==> config.mk <==
export PLATFORM = asap7
export DESIGN_NAME = muldiv_unit_flat
export DESIGN_NICKNAME = d
export VERILOG_FILES = /design/src/rtl/muldiv_unit_if.sv /design/src/rtl/muldiv_unit.sv /design/src/flat_wrapper.sv
export SDC_FILE = /design/constraint.sdc
export NUM_CORES = 1
export LEC_CHECK = 0
export ABC_AREA = 1
export BUFFER_PORTS_ARGS = -buffer_cell BUFx4_ASAP7_75t_R
export CAP_MARGIN = 20
export CORE_MARGIN = 1
export CORE_UTILIZATION = 60
export CORNER = TC
export CTS_BUF_LIST = BUFx8_ASAP7_75t_R
export DETAILED_ROUTE_END_ITERATION = 8
export GPL_TIMING_DRIVEN = 0
export PLACE_DENSITY_LB_ADDON = 0.3
export SLEW_MARGIN = 20
export SYNTH_ARGS = -nofsm -noshare
export SYNTH_HDL_FRONTEND = slang
export SYNTH_SLANG_ARGS = --single-unit
==> constraint.sdc <==
# times in ps, capacitances in fF
create_clock -name i_clk -period 1250 [get_ports i_clk]
set_input_delay 250 -clock i_clk [delete_from_list [all_inputs] [get_ports i_clk]]
set_output_delay 250 -clock i_clk [all_outputs]
set_load 0.5 [all_outputs]
==> src/rtl/muldiv_unit_if.sv <==
// rtl/muldiv_unit_if.sv - request/result bundle between the EX stage and the mul/div unit
interface muldiv_unit_if #(
    parameter int DATA_W = 32
);
    logic              start;
    logic [2:0]        op;
    logic [DATA_W-1:0] a;
    logic [DATA_W-1:0] b;
    logic              abort;
    logic              busy;
    logic              done;
    logic              div_by_zero;
    logic [DATA_W-1:0] hi;
    logic [DATA_W-1:0] lo;

    modport master (
        output start, op, a, b, abort,
        input  busy, done, div_by_zero, hi, lo
    );

    modport slave (
        input  start, op, a, b, abort,
        output busy, done, div_by_zero, hi, lo
    );
endinterface

==> src/rtl/muldiv_unit.sv <==
// rtl/muldiv_unit.sv - iterative MIPS multiply/divide unit with HI/LO registers
module muldiv_unit #(
    parameter int DATA_W   = 32,
    parameter int FAST_MUL = 0
) (
    input  logic          i_clk,
    input  logic          i_reset_n,
    muldiv_unit_if.slave  bus
);
    localparam int CNT_W = (DATA_W > 1) ? $clog2(DATA_W) : 1;
    localparam logic [CNT_W-1:0] CNT_LAST = CNT_W'(DATA_W - 1);

    localparam logic [1:0] S_IDLE = 2'd0;
    localparam logic [1:0] S_RUN  = 2'd1;
    localparam logic [1:0] S_FIX  = 2'd2;

    localparam logic [2:0] OP_MTHI = 3'b100;
    localparam logic [2:0] OP_MTLO = 3'b101;

    logic [1:0]          r_state;
    logic                r_busy;
    logic                r_done;
    logic                r_dbz;
    logic                r_dbz_prev;
    logic [DATA_W-1:0]   r_hi;
    logic [DATA_W-1:0]   r_lo;
    logic [CNT_W-1:0]    r_cnt;
    logic                r_is_div;
    logic                r_b_zero;
    logic                r_sign_a;
    logic                r_sign_b;
    logic [DATA_W-1:0]   r_mag_a;
    logic [DATA_W-1:0]   r_mag_b;
    logic [2*DATA_W-1:0] r_acc;
    logic [2*DATA_W-1:0] r_mcand;
    logic [DATA_W-1:0]   r_rem;
    logic [DATA_W-1:0]   r_quo;

    logic                w_signed_op;
    logic [DATA_W-1:0]   w_abs_a;
    logic [DATA_W-1:0]   w_abs_b;
    logic [DATA_W:0]     w_rem_sh;
    logic [DATA_W:0]     w_diff;
    logic [2*DATA_W-1:0] w_fast_prod;
    logic [2*DATA_W-1:0] w_prod;
    logic [2*DATA_W-1:0] w_prod_fix;
    logic [DATA_W-1:0]   w_quo_fix;
    logic [DATA_W-1:0]   w_rem_fix;

    // Even opcodes in the 0xx group are signed; unsigned ops keep raw operands.
    assign w_signed_op = ~bus.op[0];
    assign w_abs_a     = (w_signed_op && bus.a[DATA_W-1]) ? -bus.a : bus.a;
    assign w_abs_b     = (w_signed_op && bus.b[DATA_W-1]) ? -bus.b : bus.b;

    assign w_rem_sh = {r_rem, r_quo[DATA_W-1]};
    assign w_diff   = w_rem_sh - {1'b0, r_mag_b};

    assign w_fast_prod = {{DATA_W{1'b0}}, r_mag_a} * {{DATA_W{1'b0}}, r_mag_b};
    assign w_prod      = (FAST_MUL != 0) ? w_fast_prod : r_acc;
    assign w_prod_fix  = (r_sign_a ^ r_sign_b) ? -w_prod : w_prod;
    assign w_quo_fix   = (r_sign_a ^ r_sign_b) ? -r_quo : r_quo;
    assign w_rem_fix   = r_sign_a ? -r_rem : r_rem;

    always_ff @(posedge i_clk) begin
        if (!i_reset_n) begin
            r_state    <= S_IDLE;
            r_busy     <= 1'b0;
            r_done     <= 1'b0;
            r_dbz      <= 1'b0;
            r_dbz_prev <= 1'b0;
            r_hi       <= '0;
            r_lo       <= '0;
            r_cnt      <= '0;
            r_is_div   <= 1'b0;
            r_b_zero   <= 1'b0;
            r_sign_a   <= 1'b0;
            r_sign_b   <= 1'b0;
            r_mag_a    <= '0;
            r_mag_b    <= '0;
            r_acc      <= '0;
            r_mcand    <= '0;
            r_rem      <= '0;
            r_quo      <= '0;
        end else begin
            r_done <= 1'b0;
            if (bus.abort) begin
                // A killed divide must not leave its accept-time flag clear behind.
                if (r_state != S_IDLE) begin
                    r_dbz <= r_dbz_prev;
                end
                r_state <= S_IDLE;
                r_busy  <= 1'b0;
            end else begin
                case (r_state)
                    S_IDLE: begin
                        if (bus.start && !bus.op[2]) begin
                            r_is_div   <= bus.op[1];
                            r_sign_a   <= w_signed_op & bus.a[DATA_W-1];
                            r_sign_b   <= w_signed_op & bus.b[DATA_W-1];
                            r_mag_a    <= w_abs_a;
                            r_mag_b    <= w_abs_b;
                            r_b_zero   <= (bus.b == '0);
                            r_cnt      <= '0;
                            r_acc      <= '0;
                            r_mcand    <= {{DATA_W{1'b0}}, w_abs_a};
                            r_rem      <= '0;
                            r_quo      <= w_abs_a;
                            r_dbz_prev <= r_dbz;
                            r_busy     <= 1'b1;
                            if (bus.op[1]) begin
                                r_dbz <= 1'b0;
                            end
                            if ((bus.op[1] && bus.b == '0) || (!bus.op[1] && FAST_MUL != 0)) begin
                                r_state <= S_FIX;
                            end else begin
                                r_state <= S_RUN;
                            end
                        end else if (bus.start && bus.op == OP_MTHI) begin
                            r_hi <= bus.a;
                        end else if (bus.start && bus.op == OP_MTLO) begin
                            r_lo <= bus.a;
                        end
                    end
                    S_RUN: begin
                        if (r_is_div) begin
                            if (!w_diff[DATA_W]) begin
                                r_rem <= w_diff[DATA_W-1:0];
                                r_quo <= {r_quo[DATA_W-2:0], 1'b1};
                            end else begin
                                r_rem <= w_rem_sh[DATA_W-1:0];
                                r_quo <= {r_quo[DATA_W-2:0], 1'b0};
                            end
                        end else begin
                            if (r_mag_b[0]) begin
                                r_acc <= r_acc + r_mcand;
                            end
                            r_mcand <= {r_mcand[2*DATA_W-2:0], 1'b0};
                            r_mag_b <= {1'b0, r_mag_b[DATA_W-1:1]};
                        end
                        r_cnt <= r_cnt + CNT_W'(1);
                        if (r_cnt == CNT_LAST) begin
                            r_state <= S_FIX;
                        end
                    end
                    S_FIX: begin
                        if (r_is_div && r_b_zero) begin
                            r_dbz <= 1'b1;
                        end else if (r_is_div) begin
                            r_hi <= w_rem_fix;
                            r_lo <= w_quo_fix;
                        end else begin
                            r_hi <= w_prod_fix[2*DATA_W-1:DATA_W];
                            r_lo <= w_prod_fix[DATA_W-1:0];
                        end
                        r_done  <= 1'b1;
                        r_state <= S_IDLE;
                        r_busy  <= 1'b0;
                    end
                    default: begin
                        r_state <= S_IDLE;
                        r_busy  <= 1'b0;
                    end
                endcase
            end
        end
    end

    assign bus.busy        = r_busy;
    assign bus.done        = r_done;
    assign bus.div_by_zero = r_dbz;
    assign bus.hi          = r_hi;
    assign bus.lo          = r_lo;
endmodule

==> src/flat_wrapper.sv <==
// flat-port wrapper written by rule: the top's interface ports become plain ports
module muldiv_unit_flat 
#(
    parameter int DATA_W   = 32,
    parameter int FAST_MUL = 0
)
  (i_clk, i_reset_n, bus_start, bus_op, bus_a, bus_b, bus_abort, bus_busy, bus_done, bus_div_by_zero, bus_hi, bus_lo);
  muldiv_unit_if #(.DATA_W(DATA_W)) bus_i ();
  input  logic i_clk;
  input  logic i_reset_n;
  input wire logic [$bits(bus_i.start)-1:0] bus_start;
  input wire logic [$bits(bus_i.op)-1:0] bus_op;
  input wire logic [$bits(bus_i.a)-1:0] bus_a;
  input wire logic [$bits(bus_i.b)-1:0] bus_b;
  input wire logic [$bits(bus_i.abort)-1:0] bus_abort;
  output wire logic [$bits(bus_i.busy)-1:0] bus_busy;
  output wire logic [$bits(bus_i.done)-1:0] bus_done;
  output wire logic [$bits(bus_i.div_by_zero)-1:0] bus_div_by_zero;
  output wire logic [$bits(bus_i.hi)-1:0] bus_hi;
  output wire logic [$bits(bus_i.lo)-1:0] bus_lo;
  assign bus_i.start = bus_start;
  assign bus_i.op = bus_op;
  assign bus_i.a = bus_a;
  assign bus_i.b = bus_b;
  assign bus_i.abort = bus_abort;
  assign bus_busy = bus_i.busy;
  assign bus_done = bus_i.done;
  assign bus_div_by_zero = bus_i.div_by_zero;
  assign bus_hi = bus_i.hi;
  assign bus_lo = bus_i.lo;
  muldiv_unit #(.DATA_W(DATA_W), .FAST_MUL(FAST_MUL)) u_core (.i_clk(i_clk), .i_reset_n(i_reset_n), .bus(bus_i));
endmodule
==> results of run 1 <==
[per-layer routing]
metal / share of wire (%) / vias up / global-route usage, %
M3: 49 / 3490 / 40.18
M1: - / 14850 / -
M2: 31 / 21840 / 40.34
M6: 0.041 / 0 / 0
M5: 6.0 / 10 / 6.819
M4: 14 / 550 / 5.775
M7: 0 / - / 0
[area by class of cell]
class                      instances  area [um^2]
multi-input combinational       3234        339.8
fill                            4529        282.3
sequential                       303        88.35
inverter                         652        28.61
buffer                           241        19.20
timing repair buffer             136        13.88
clock buffer                      52        9.098
tap                              261        7.611
clock inverter                    18        1.108
[worst paths after layout]
path                                  start                             end  slack [ps]  cells past startpoint
min          u_core.r_dbz_prev$_SDFFE_PN0P_  u_core.r_dbz_prev$_SDFFE_PN0P_          54                      1
min reg2reg  u_core.r_dbz_prev$_SDFFE_PN0P_  u_core.r_dbz_prev$_SDFFE_PN0P_          54                      1
max                               bus_start   u_core.r_acc[58]$_SDFFE_PN0P_         718                     14
max reg2reg   u_core.r_quo[31]$_SDFFE_PN0P_   u_core.r_rem[20]$_SDFFE_PN0P_         763                     15
[kinds of logic after synthesis]
logic type      after synthesis  synth area share [%]
flops                       303                 18.56
simple gates               1498                 29.21
compound gates             1545                 35.80
buf+inv                     893                 10.04
fa+ha+maj                    13                0.3890
xor+xnor                    178                 5.997
[power by group]
part / total, mW / leakage, nW / switching (mW) / internal [mW]
sequential: 0.313 / 66.8 / 0.0123 / 0.301
clock: 0.263 / 13.4 / 0.119 / 0.144
combinational: 0.215 / 434 / 0.130 / 0.0849
[flip-flops by register name (all words and copies together) (netlist names)]
| name | flops |
|---|---|
| u_core.r_acc | 64 |
| u_core.r_sign_b | 1 |
| u_core.r_is_div | 1 |
| u_core.bus.busy | 1 |
| u_core.bus.div_by_zero | 1 |
| u_core.r_mcand | 64 |
| u_core.r_mag_b | 32 |
| u_core.r_cnt | 5 |
| u_core.r_state | 2 |
| u_core.r_b_zero | 1 |
| u_core.r_sign_a | 1 |
| u_core.bus.hi | 32 |
| u_core.r_quo | 32 |
| u_core.bus.lo | 32 |
| u_core.bus.done | 1 |
| u_core.r_rem | 32 |
| u_core.r_dbz_prev | 1 |
[synth_stat cells, types with 9 or more instances]
cell | number | area share [%]
INVx1 | 646 | 5.9
NAND2x1 | 548 | 10
AOI21x1 | 543 | 13
NOR2x1 | 410 | 7.5
OAI21x1 | 373 | 9.1
DFFHQNx1 | 303 | 19
AO21x1 | 284 | 5.2
OA21x2 | 244 | 5.2
AND2x2 | 203 | 3.7
BUFx2 | 192 | 2.9
XOR2x2 | 136 | 4.6
AND3x1 | 106 | 1.9
NAND3x1 | 65 | 2.2
OR3x1 | 55 | 1.0
AO32x1 | 50 | 1.2
XNOR2x2 | 42 | 1.4
AND4x1 | 33 | 0.71
NOR3x1 | 32 | 1.1
BUFx3 | 30 | 0.55
OR2x2 | 30 | 0.55
OA211x2 | 14 | 0.34
AOI221x1 | 12 | 0.51
AOI22x1 | 11 | 0.34
MAJx2 | 11 | 0.30
OR4x1 | 9 | 0.19
[worst reg2reg max path: stages, from the launching register on]
cell and delay [ps]:
DFFHQNx1 73, INVx1 39, NOR2x1 22, FAx1 48, INVx1 32, NOR2x1 18, OAI21x1 16, OAI21x1 26
AOI21x1 32, NOR2x1 19, OAI21x1 13, NAND2x1 54, BUFx6f 44, AOI21x1 14, NAND2x1 14, AOI21x1 10
==> out/qor.yml, run 1 <==
outcome: "complete, no violations"
drt-vias-per-instance: 8.318
hold_viol_final: 0
hold-worst-slack_ps: 53.65
area_growth_syn_to_layout_pct: 6.659
rsz0062_at_grt: "no"
grt_pass1_wl_mm: 20.87
ant_nets: 0
placed_cell_area_um2: 497.5
worstPathCellList: "BUFx4 > INVx1 > OA21x2 > OR3x1 > BUFx3 > INVx1 > AND3x1 > BUFx3 > INVx2 > BUFx4f > BUFx6f > AOI21x1 > NAND2x1 > AOI21x1"
cp.buffers_inverters: 8
htree_levels: 2
initial_core_util_pct: 60.25
ys_warn_count: 1
postCtsSetupRepairBufs: 0
finalSetupTns_ps: 0
period_share_pct: 42.59
dp_hpwl_mm: 12.44
ys_seq_elements: 303
root_buffer: "BUFx8"
final_cell_area_um2: 507.7
synth_cell_types: 39
cts_resized: 0
clk_pin_slew_ps: 16
hp-class: "register to register"
antennaDiodeCount: 0
drc: 0
wl_m2_mm: 4.592
slowest_delay_ps: 34
p_leak_nw: 513.9
num_vias: 40730
final_layout_size_suffix_gt1_share_pct: 24.42
io_buffers: 136
worstMarginPinSlew_ps: 116.3
total_power_mw: 0.7911
grt.overflow.total: 0
clkLatencyLatePin_ps: 91
cts_buffers: 40
synth_cells: 4430
io_pins: 138
critPathTopFamily: "buffers and inverters"
first_iter_violations: 825
routedWlPerCell_um: 3.023
ir_drop_mv: 0.7127
relSlewSlack_pct: 63.67
grt_max_degree: 12
fp.dieH_um: 30.17
grt_usage_pct: 19.17
die-width_um: 30.17
yosys_most_used_dff: "DFFHQNx1"
dieArea_um2: 909.9
fmax_ghz: 1.878
ys_seq_area_share_pct: 18.56
cts.sinks: 303
fin_worst_skew_ps: 8.794
power_density_nw_per_um2: 1558
routed-wl-m3_mm: 7.203
final_cells: 4897
critPathLaunchType: "primary input"
arrival_ps: 601
dp_cells: 4827
crit_type: "primary input to register"
mostFrequentLayoutCells: "INVx1 (653), NAND2x1 (548), AOI21x1 (543)"
pre_cts_ws_ps: 635.1
drt-total-wl_mm: 14.80
slowest_stage: "INVx1"
final_max_slew_viol_count: 0
grt_pass1_vias: 35080
core_area_um2: 790.0
postCtsHoldBufs: 0
final_nets: 4681
first_pass_iters: 6
syn_area_um2: 476.0
fin_util_pct: 64.26
finalCriticalPeriod_ps: 532.4
wl_m4_mm: 2.115
num_rows: 104
synthArstFlopShare_pct: 0
cts_max_path_buffers: 3
mostFrequentLayoutCell: "INVx1"
synth.avg_cell_area_um2: 0.1074
worstPathRequired_ps: 1319
syn_nets: 4503
cts_tree: "done"
worstSetupEndpointType: "register"
finalWorstSetupSlack_ps: 717.6
gp_congestion: 0.7043
maxCapViolations: 0
setup_viol: 0
cp_max_fo: 10
No activity file was read; power rests on OpenSTA's default activity.
==> run 2: changes to the inputs <==
- ABC_AREA: 1 -> 0
- CORE_UTILIZATION: 60 -> 58
- clock period: 1250 -> 450 ps (I/O delays scaled with it)
==> run 2 against run 1 <==
The flow now finishes with violations (setup timing); sequential cell count unchanged; first-iteration DRC count grew 24%; clock skew rose by 0.27 ps; register-to-register slack got worse by 780 ps; critical path type is now register to register; largest cell class unchanged.
==> out/qor.yml, run 2 <==
outcome: "finished with violations"
violations: "setup timing"
io_buffers: 137  # +0.74%
initial_core_util_pct: 58.71  # -1.5 points
cp_max_fo: 6  # -4
yosys_most_used_dff: "DFFHQNx1"
rsz0062_at_grt: "yes"
ant_nets: 0  # unchanged
final_layout_size_suffix_gt1_share_pct: 48.99  # +25 points
arrival_ps: 557  # -44 ps
synth_top_area_share_pct: 20.85  # +2.3 points
fin_worst_skew_ps: 9.064  # +0.2696 ps
synthArstFlopShare_pct: 0  # unchanged
core_area_um2: 721.7  # -8.6%
ys_warn_count: 1  # unchanged
slowest_delay_ps: 53  # +19 ps
final_cell_area_um2: 465.6  # -8.3%
relSlewSlack_pct: 66.06  # +2.4 points
fmax_ghz: 2.123
finalWorstSetupSlack_ps: -20.94  # -738.6 ps
synthSimpleGateAreaFrac_pct: 23.53  # -5.7 points
total_power_mw: 2.150  # +170%
grt_usage_pct: 18.62  # -0.55 points
drt-total-wl_mm: 13.66  # -7.7%
hp-class: "primary input to register"
maxCapViolations: 0  # unchanged
p_leak_nw: 511.5  # -0.48%
mostFrequentLayoutCells: "AO21x1 (332), DFFHQNx1 (299), BUFx2 (292)"
synth_comb_area_leader: "compound AO/OA/AOI/OAI gates"
htree_levels: 2  # unchanged
cts_max_path_buffers: 3  # unchanged
busiest_layer: "M2"
dieArea_um2: 842.6  # -7.4%
hold_viol_final: 0  # unchanged
postCtsHoldBufs: 0  # unchanged
finalSetupTns_ps: -440.9  # -440.9 ps
drt-vias-per-instance: 9.175  # +10%
drc: 0  # unchanged
worstPathCellList: "BUFx6f > INVx4 > AND2x4 > FAx1 > MAJx2 > MAJx2 > AO211x2 > AO31x2 > AO21x2 > OA31x2 > BUFx6f > BUFx6f > OR2x6 > AO222x2 > AND2x2"
crit_type: "register to register"
finalCriticalPeriod_ps: 470.9
area_growth_syn_to_layout_pct: 9.889
grt_max_degree: 13  # +1
grt_pass1_vias: 31220  # -11%
grt.overflow.total: 0  # unchanged
slowest_stage: "DFFHQNx1"
mostFrequentLayoutCell: "AO21x1"
gp_congestion: 0.6904  # -2.0%
fp.dieH_um: 29.03  # -3.8%
grtUsagem4_pct: 8.855  # +3.1 points
routedWlPerCell_um: 3.336  # +10%
root_buffer: "BUFx8"
synth_common_cells: "AO21x1 (335), BUFx2 (317), DFFHQNx1 (303), AND2x2 (266), INVx1 (248)"
path_common_cell: "BUFx6f"
grtUsagem3_pct: 36.53  # -3.6 points
synth_cells: 3563  # -20%
synth_xor_xnor_area_share_pct: 13.21  # +7.2 points
cts.sinks: 303  # unchanged
antennaDiodeCount: 0  # unchanged
placed_cell_area_um2: 445.1  # -11%
period_share_pct: 104.7
power_density_nw_per_um2: 4617  # +200%
grt_pass1_wl_mm: 18.98  # -9.1%
dp_hpwl_mm: 10.49  # -16%
final_nets: 3891  # -17%
first_iter_violations: 1019  # +24%
worstPathRequired_ps: 536  # -783 ps
num_rows: 99  # -4.8%
synth_cell_types: 43  # +10%
ir_drop_mv: 3.955  # +450%
first_pass_iters: 4  # -2
hold-worst-slack_ps: 41.51  # -12.14 ps
synth_compound_area_share_pct: 32.37  # -3.4 points
synthAdderAreaFrac_pct: 1.862  # +1.5 points
worstMarginPinSlew_ps: 108.6  # -7.667 ps
synth_area_leaders: "DFFHQNx1 (21%), XNOR2x2 (8.5%), AO21x1 (6.9%)"
ys_seq_area_share_pct: 20.85  # +2.3 points
reg.largest.list: "u_core.r_acc: 64 flops, u_core.r_mcand: 64 flops"
syn_nets: 3636  # -19%
num_vias: 37560  # -7.8%
syn_area_um2: 423.7  # -11%
cts_buffers: 42  # +5.0%
critPathLaunchType: "register"
die-width_um: 29.03  # -3.8%
clkLatencyLatePin_ps: 91  # about the same
grt_util_m2_pct: 41.39  # +1.0 points
worstSetupEndpointType: "register"
synth.avg_cell_area_um2: 0.1189  # +11%
setup_viol: 42  # +42
clk_pin_slew_ps: 16  # about the same
ys_seq_elements: 303  # unchanged
io_pins: 138  # unchanged
cts_tree: "done"
final_max_slew_viol_count: 0  # unchanged
synth_top_cell_by_area: "DFFHQNx1"
yosysMostFrequentCell: "AO21x1"
==> run 2: cell types whose count changed in the layout (fill, tap and decap cells not counted), moves of 180 or more <==
cell | previous run | this run
XNOR2x2 | 42 | 224
OA211x2 | 14 | 194
OAI21x1 | 373 | 94
INVx1 | 653 | 258
NOR2x1 | 410 | 80
AOI21x1 | 543 | 49
NAND2x1 | 548 | 146
==> run 2: critical path: cells and delay by family (launching register included) <==
family / cells / cell delay (ps)
and+or+nand+nor: 3 / 70
DFF: 1 / 53
buffers and inverters: 4 / 75
AOI/OAI and AO/OA: 5 / 169
adders and majority gates: 3 / 93
==> run 2: repair_timing <==
action	in CTS	in global routing
hold endpoints to repair	0	0
setup buffers	46	27
pin swaps	51	57
endpoints found under the setup margin	105	92
resized for setup	61	44
cloned	2	2
==> run 2: cell type report <==
class / count / area, um^2
buffer: 322 / 24.65
clock buffer: 47 / 8.223
clock inverter: 25 / 1.648
fill: 3983 / 256.1
inverter: 248 / 10.94
multi-input combinational: 2687 / 303.0
sequential: 303 / 88.41
tap: 248 / 7.232
timing repair buffer: 214 / 21.49
==> run 2: power breakdown <==
part / internal (mW) / switching (mW) / leakage (nW) / total [mW]
clock network: 0.367 / 0.333 / 12.4 / 0.700
registers: 0.839 / 0.0224 / 67.0 / 0.861
logic: 0.283 / 0.305 / 432 / 0.589
==> run 2: through the flow <==
step,instances,util (%),setup slack [ps]
floorplan,3563,-,-2.975
global placement,3948,61.68,-79.68
detailed placement,3948,61.68,-78.10
CTS,4068,63.92,-18.84
global route,4094,64.52,-23.33
finish,4094,64.52,-20.94
==> run 2: path summary, 6_finish.rpt <==
kind         slack [ps]                             end                                start  cells past startpoint
max                 -21    u_core.r_quo[0]$_SDFFE_PN0P_       u_core.r_mag_b[0]$_SDFFE_PN0P_                     15
min                  42    u_core.r_b_zero$_SDFFE_PN0P_                            bus_b[30]                      3
min reg2reg          54  u_core.r_dbz_prev$_SDFFE_PN0P_  u_core.bus.div_by_zero$_SDFFE_PN0P_                      1
max reg2reg         -21    u_core.r_quo[0]$_SDFFE_PN0P_       u_core.r_mag_b[0]$_SDFFE_PN0P_                     15
==> run 2: cells by family after synthesis <==
kind of cell               count (synthesis)
and+or+nand+nor                         1090
buffers and inverters                    573
DFF                                      303
xor gates and xnor gates                 349
adders and majority gates                 59
AOI/OAI and AO/OA                       1189
==> run 2: metal layers <==
metal  up-vias  routed length (um)
M7           -                   0
M4         516                2679
M1       13180                   -
M6           0                  52
M5          32                 527
M2       19990                4139
M3        3838                6259
==> run 3: changes to the inputs <==
- ABC_AREA: 0 -> 1
==> run 3 against run 2 <==
The flow still finishes with violations (setup timing); global-route usage fell by 0.068 points; register-to-register slack improved by 15 ps; routed wire length rose by 8.4%; sequential share of layout area fell by 1.6 points; final area rose by 9.1%; non-clock buffer count fell by 157; first-iteration DRC count fell by 21%; critical endpoint is now u_core.bus.hi[17]$_SDFFE_PN0P_; largest power group unchanged.
==> out/qor.yml, run 3 (same netlist as run 1, synthesis figures left out) <==
grt.overflow.total: 0  # unchanged
relSlewSlack_pct: 63.37  # -2.7 points
dp_hpwl_mm: 12.53  # +19%
crit_cells: 11  # -4
hp-start: "bus_a[31]"
cp.buffers_inverters: 5  # +1
critPathLaunchType: "register"
drt-total-wl_mm: 14.81  # +8.4%
finalWorstSetupSlack_ps: -6.442  # +14.50 ps
worstSetupEndpointType: "register"
drt-vias-per-instance: 8.239  # -10%
routedWlPerCell_um: 3.022  # -9.4%
whs_endpoint: "u_core.r_sign_a$_SDFFE_PN0P_"
antennaDiodeCount: 0  # unchanged
total_power_mw: 2.179  # +1.4%
cts.sinks: 303  # unchanged
fmax_ghz: 2.191  # +3.2%
grt_pass1_wl_mm: 20.95  # +10%
ir_drop_mv: 1.969  # -50%
period_share_pct: 101.4  # -3.2 points
reg2regPathDepth: 11  # -4
fin_util_pct: 62.63  # -1.9 points
grt_pass1_vias: 35240  # +13%
fillCellCount: 4666  # +17%
violations: "setup timing"
dieArea_um2: 939.2  # +11%
finalCriticalPeriod_ps: 456.4  # -14.50 ps
mostFrequentLayoutCell: "INVx1"
cp_max_fo: 10  # +4
timing.rr.start: "u_core.r_sign_a$_SDFFE_PN0P_"
slowest_stage: "BUFx2"
worstReg2RegEnd: "u_core.bus.hi[17]$_SDFFE_PN0P_"
dp_cells: 4829  # +22%
fp.dieH_um: 30.65  # +5.6%
area_growth_syn_to_layout_pct: 6.766
clkLatencyLatePin_ps: 92  # about the same
postCtsHoldBufs: 0  # unchanged
crit_type: "register to register"
core_area_um2: 811.4  # +12%
worstMarginPinSlew_ps: 117.2  # +8.612 ps
whs_path_depth: 2  # -1
setup_viol: 3  # -93%
grt_usage_pct: 18.55  # -0.068 points
cts_tree: "done"
power_density_nw_per_um2: 4288  # -7.1%
first_iter_violations: 807  # -21%
outcome: "finished with violations"
final_max_slew_viol_count: 0  # unchanged
mostFrequentLayoutCells: "INVx1 (648), NAND2x1 (547), AOI21x1 (543)"
grt_max_degree: 13  # unchanged
hold_viol_final: 0  # unchanged
clk_pin_slew_ps: 16  # about the same
critPathTopFamily: "buffers and inverters"
die-width_um: 30.65  # +5.6%
final_cells: 4902  # +20%
num_rows: 105  # +6.1%
ant_nets: 0  # unchanged
htree_levels: 2  # unchanged
initial_core_util_pct: 58.66  # about the same
final_nets: 4683  # +20%
io_buffers: 136  # -0.73%
num_vias: 40390  # +7.5%
maxCapViolations: 0  # unchanged
p_leak_nw: 514.5  # +0.59%
rsz0062_at_grt: "no"
drc: 0  # unchanged
worstPathCellList: "BUFx2 > AND2x2 > NOR2x1 > INVx1 > BUFx3 > BUFx2 > BUFx3 > AO21x1 > AOI21x1 > OAI21x1 > AOI21x1"
setup.worst_path.start: "u_core.r_sign_a$_SDFFE_PN0P_"
fin_worst_skew_ps: 9.529  # +0.4648 ps
gp_congestion: 0.7017  # +1.6%
arrival_ps: 529  # -28 ps
first_pass_iters: 6  # +2
hp-class: "primary input to register"
r2r_setup_slack_ps: -6  # +15 ps
cts_max_path_buffers: 3  # unchanged
cts_buffers: 40  # -4.8%
reg.largest.list: "u_core.r_acc: 64 flops, u_core.r_mcand: 64 flops"
slowest_delay_ps: 49  # -4 ps
worstPathRequired_ps: 522  # -14 ps
io_pins: 138  # unchanged
final_layout_size_suffix_gt1_share_pct: 24.66  # -24 points
root_buffer: "BUFx8"
run 3: where the power goes:
part / total [mW] / internal, mW / switching (mW)
combinational: 0.597 / 0.238 / 0.359
sequential: 0.872 / 0.836 / 0.0355
clock: 0.711 / 0.377 / 0.334
total: 2.18 / 1.45 / 0.728
run 3: stage by stage:
step	setup TNS, ps	setup slack (ps)	hold slack [ps]	instance area (um^2)
6_report	-14.44	-6.442	35.62	508.2
5_1_grt	0	0.09737	31.55	508.2
4_1_cts	0	2.180	31.75	508.1
3_5_place_dp	-541.6	-22.91	53.64	497.5
3_3_place_gp	-469.7	-19.72	53.36	497.5
2_1_floorplan	0	22.38	51.64	476.0
run 3: what timing repair did:
action | in CTS | in global routing
setup endpoints to repair | 27 | 34
pin swaps | 2 | 1
setup buffers | 2 | 0
gates resized for setup | 4 | 5
run 3: worst max path at each step:
stage	to	slack [ps]
floorplan	u_core.r_rem[10]$_SDFFE_PN0P_	22
global placement	u_core.r_rem[15]$_SDFFE_PN0P_	-20
detailed placement	u_core.r_rem[13]$_SDFFE_PN0P_	-23
CTS	u_core.bus.lo[19]$_SDFFE_PN0P_	2
global route	u_core.bus.hi[17]$_SDFFE_PN0P_	0.1
finish	u_core.bus.hi[17]$_SDFFE_PN0P_	-6
run 3: per-layer routing:
layer / vias to the layer above / routed length [um] / track usage (%)
M3: 3339 / 7243 / 38.91
M5: 24 / 763 / 5.871
M6: 6 / 29 / 0.03331
M4: 505 / 2116 / 5.508
M7: - / 12 / 0.1425
M1: 14850 / - / -
M2: 21660 / 4647 / 39.74
run 3: area by class of cell:
type,instances,area (um^2),share of cell area [%]
flip-flops and latches,303,88.37,17.39
plain buffers,241,19.22,3.781
well taps,263,7.669,1.509
repair buffers,138,14.11,2.777
inverters,652,28.66,5.640
clock inverters,23,1.764,0.3471
multi-input cells,3234,340.0,66.90
clock buffers,48,8.398,1.653
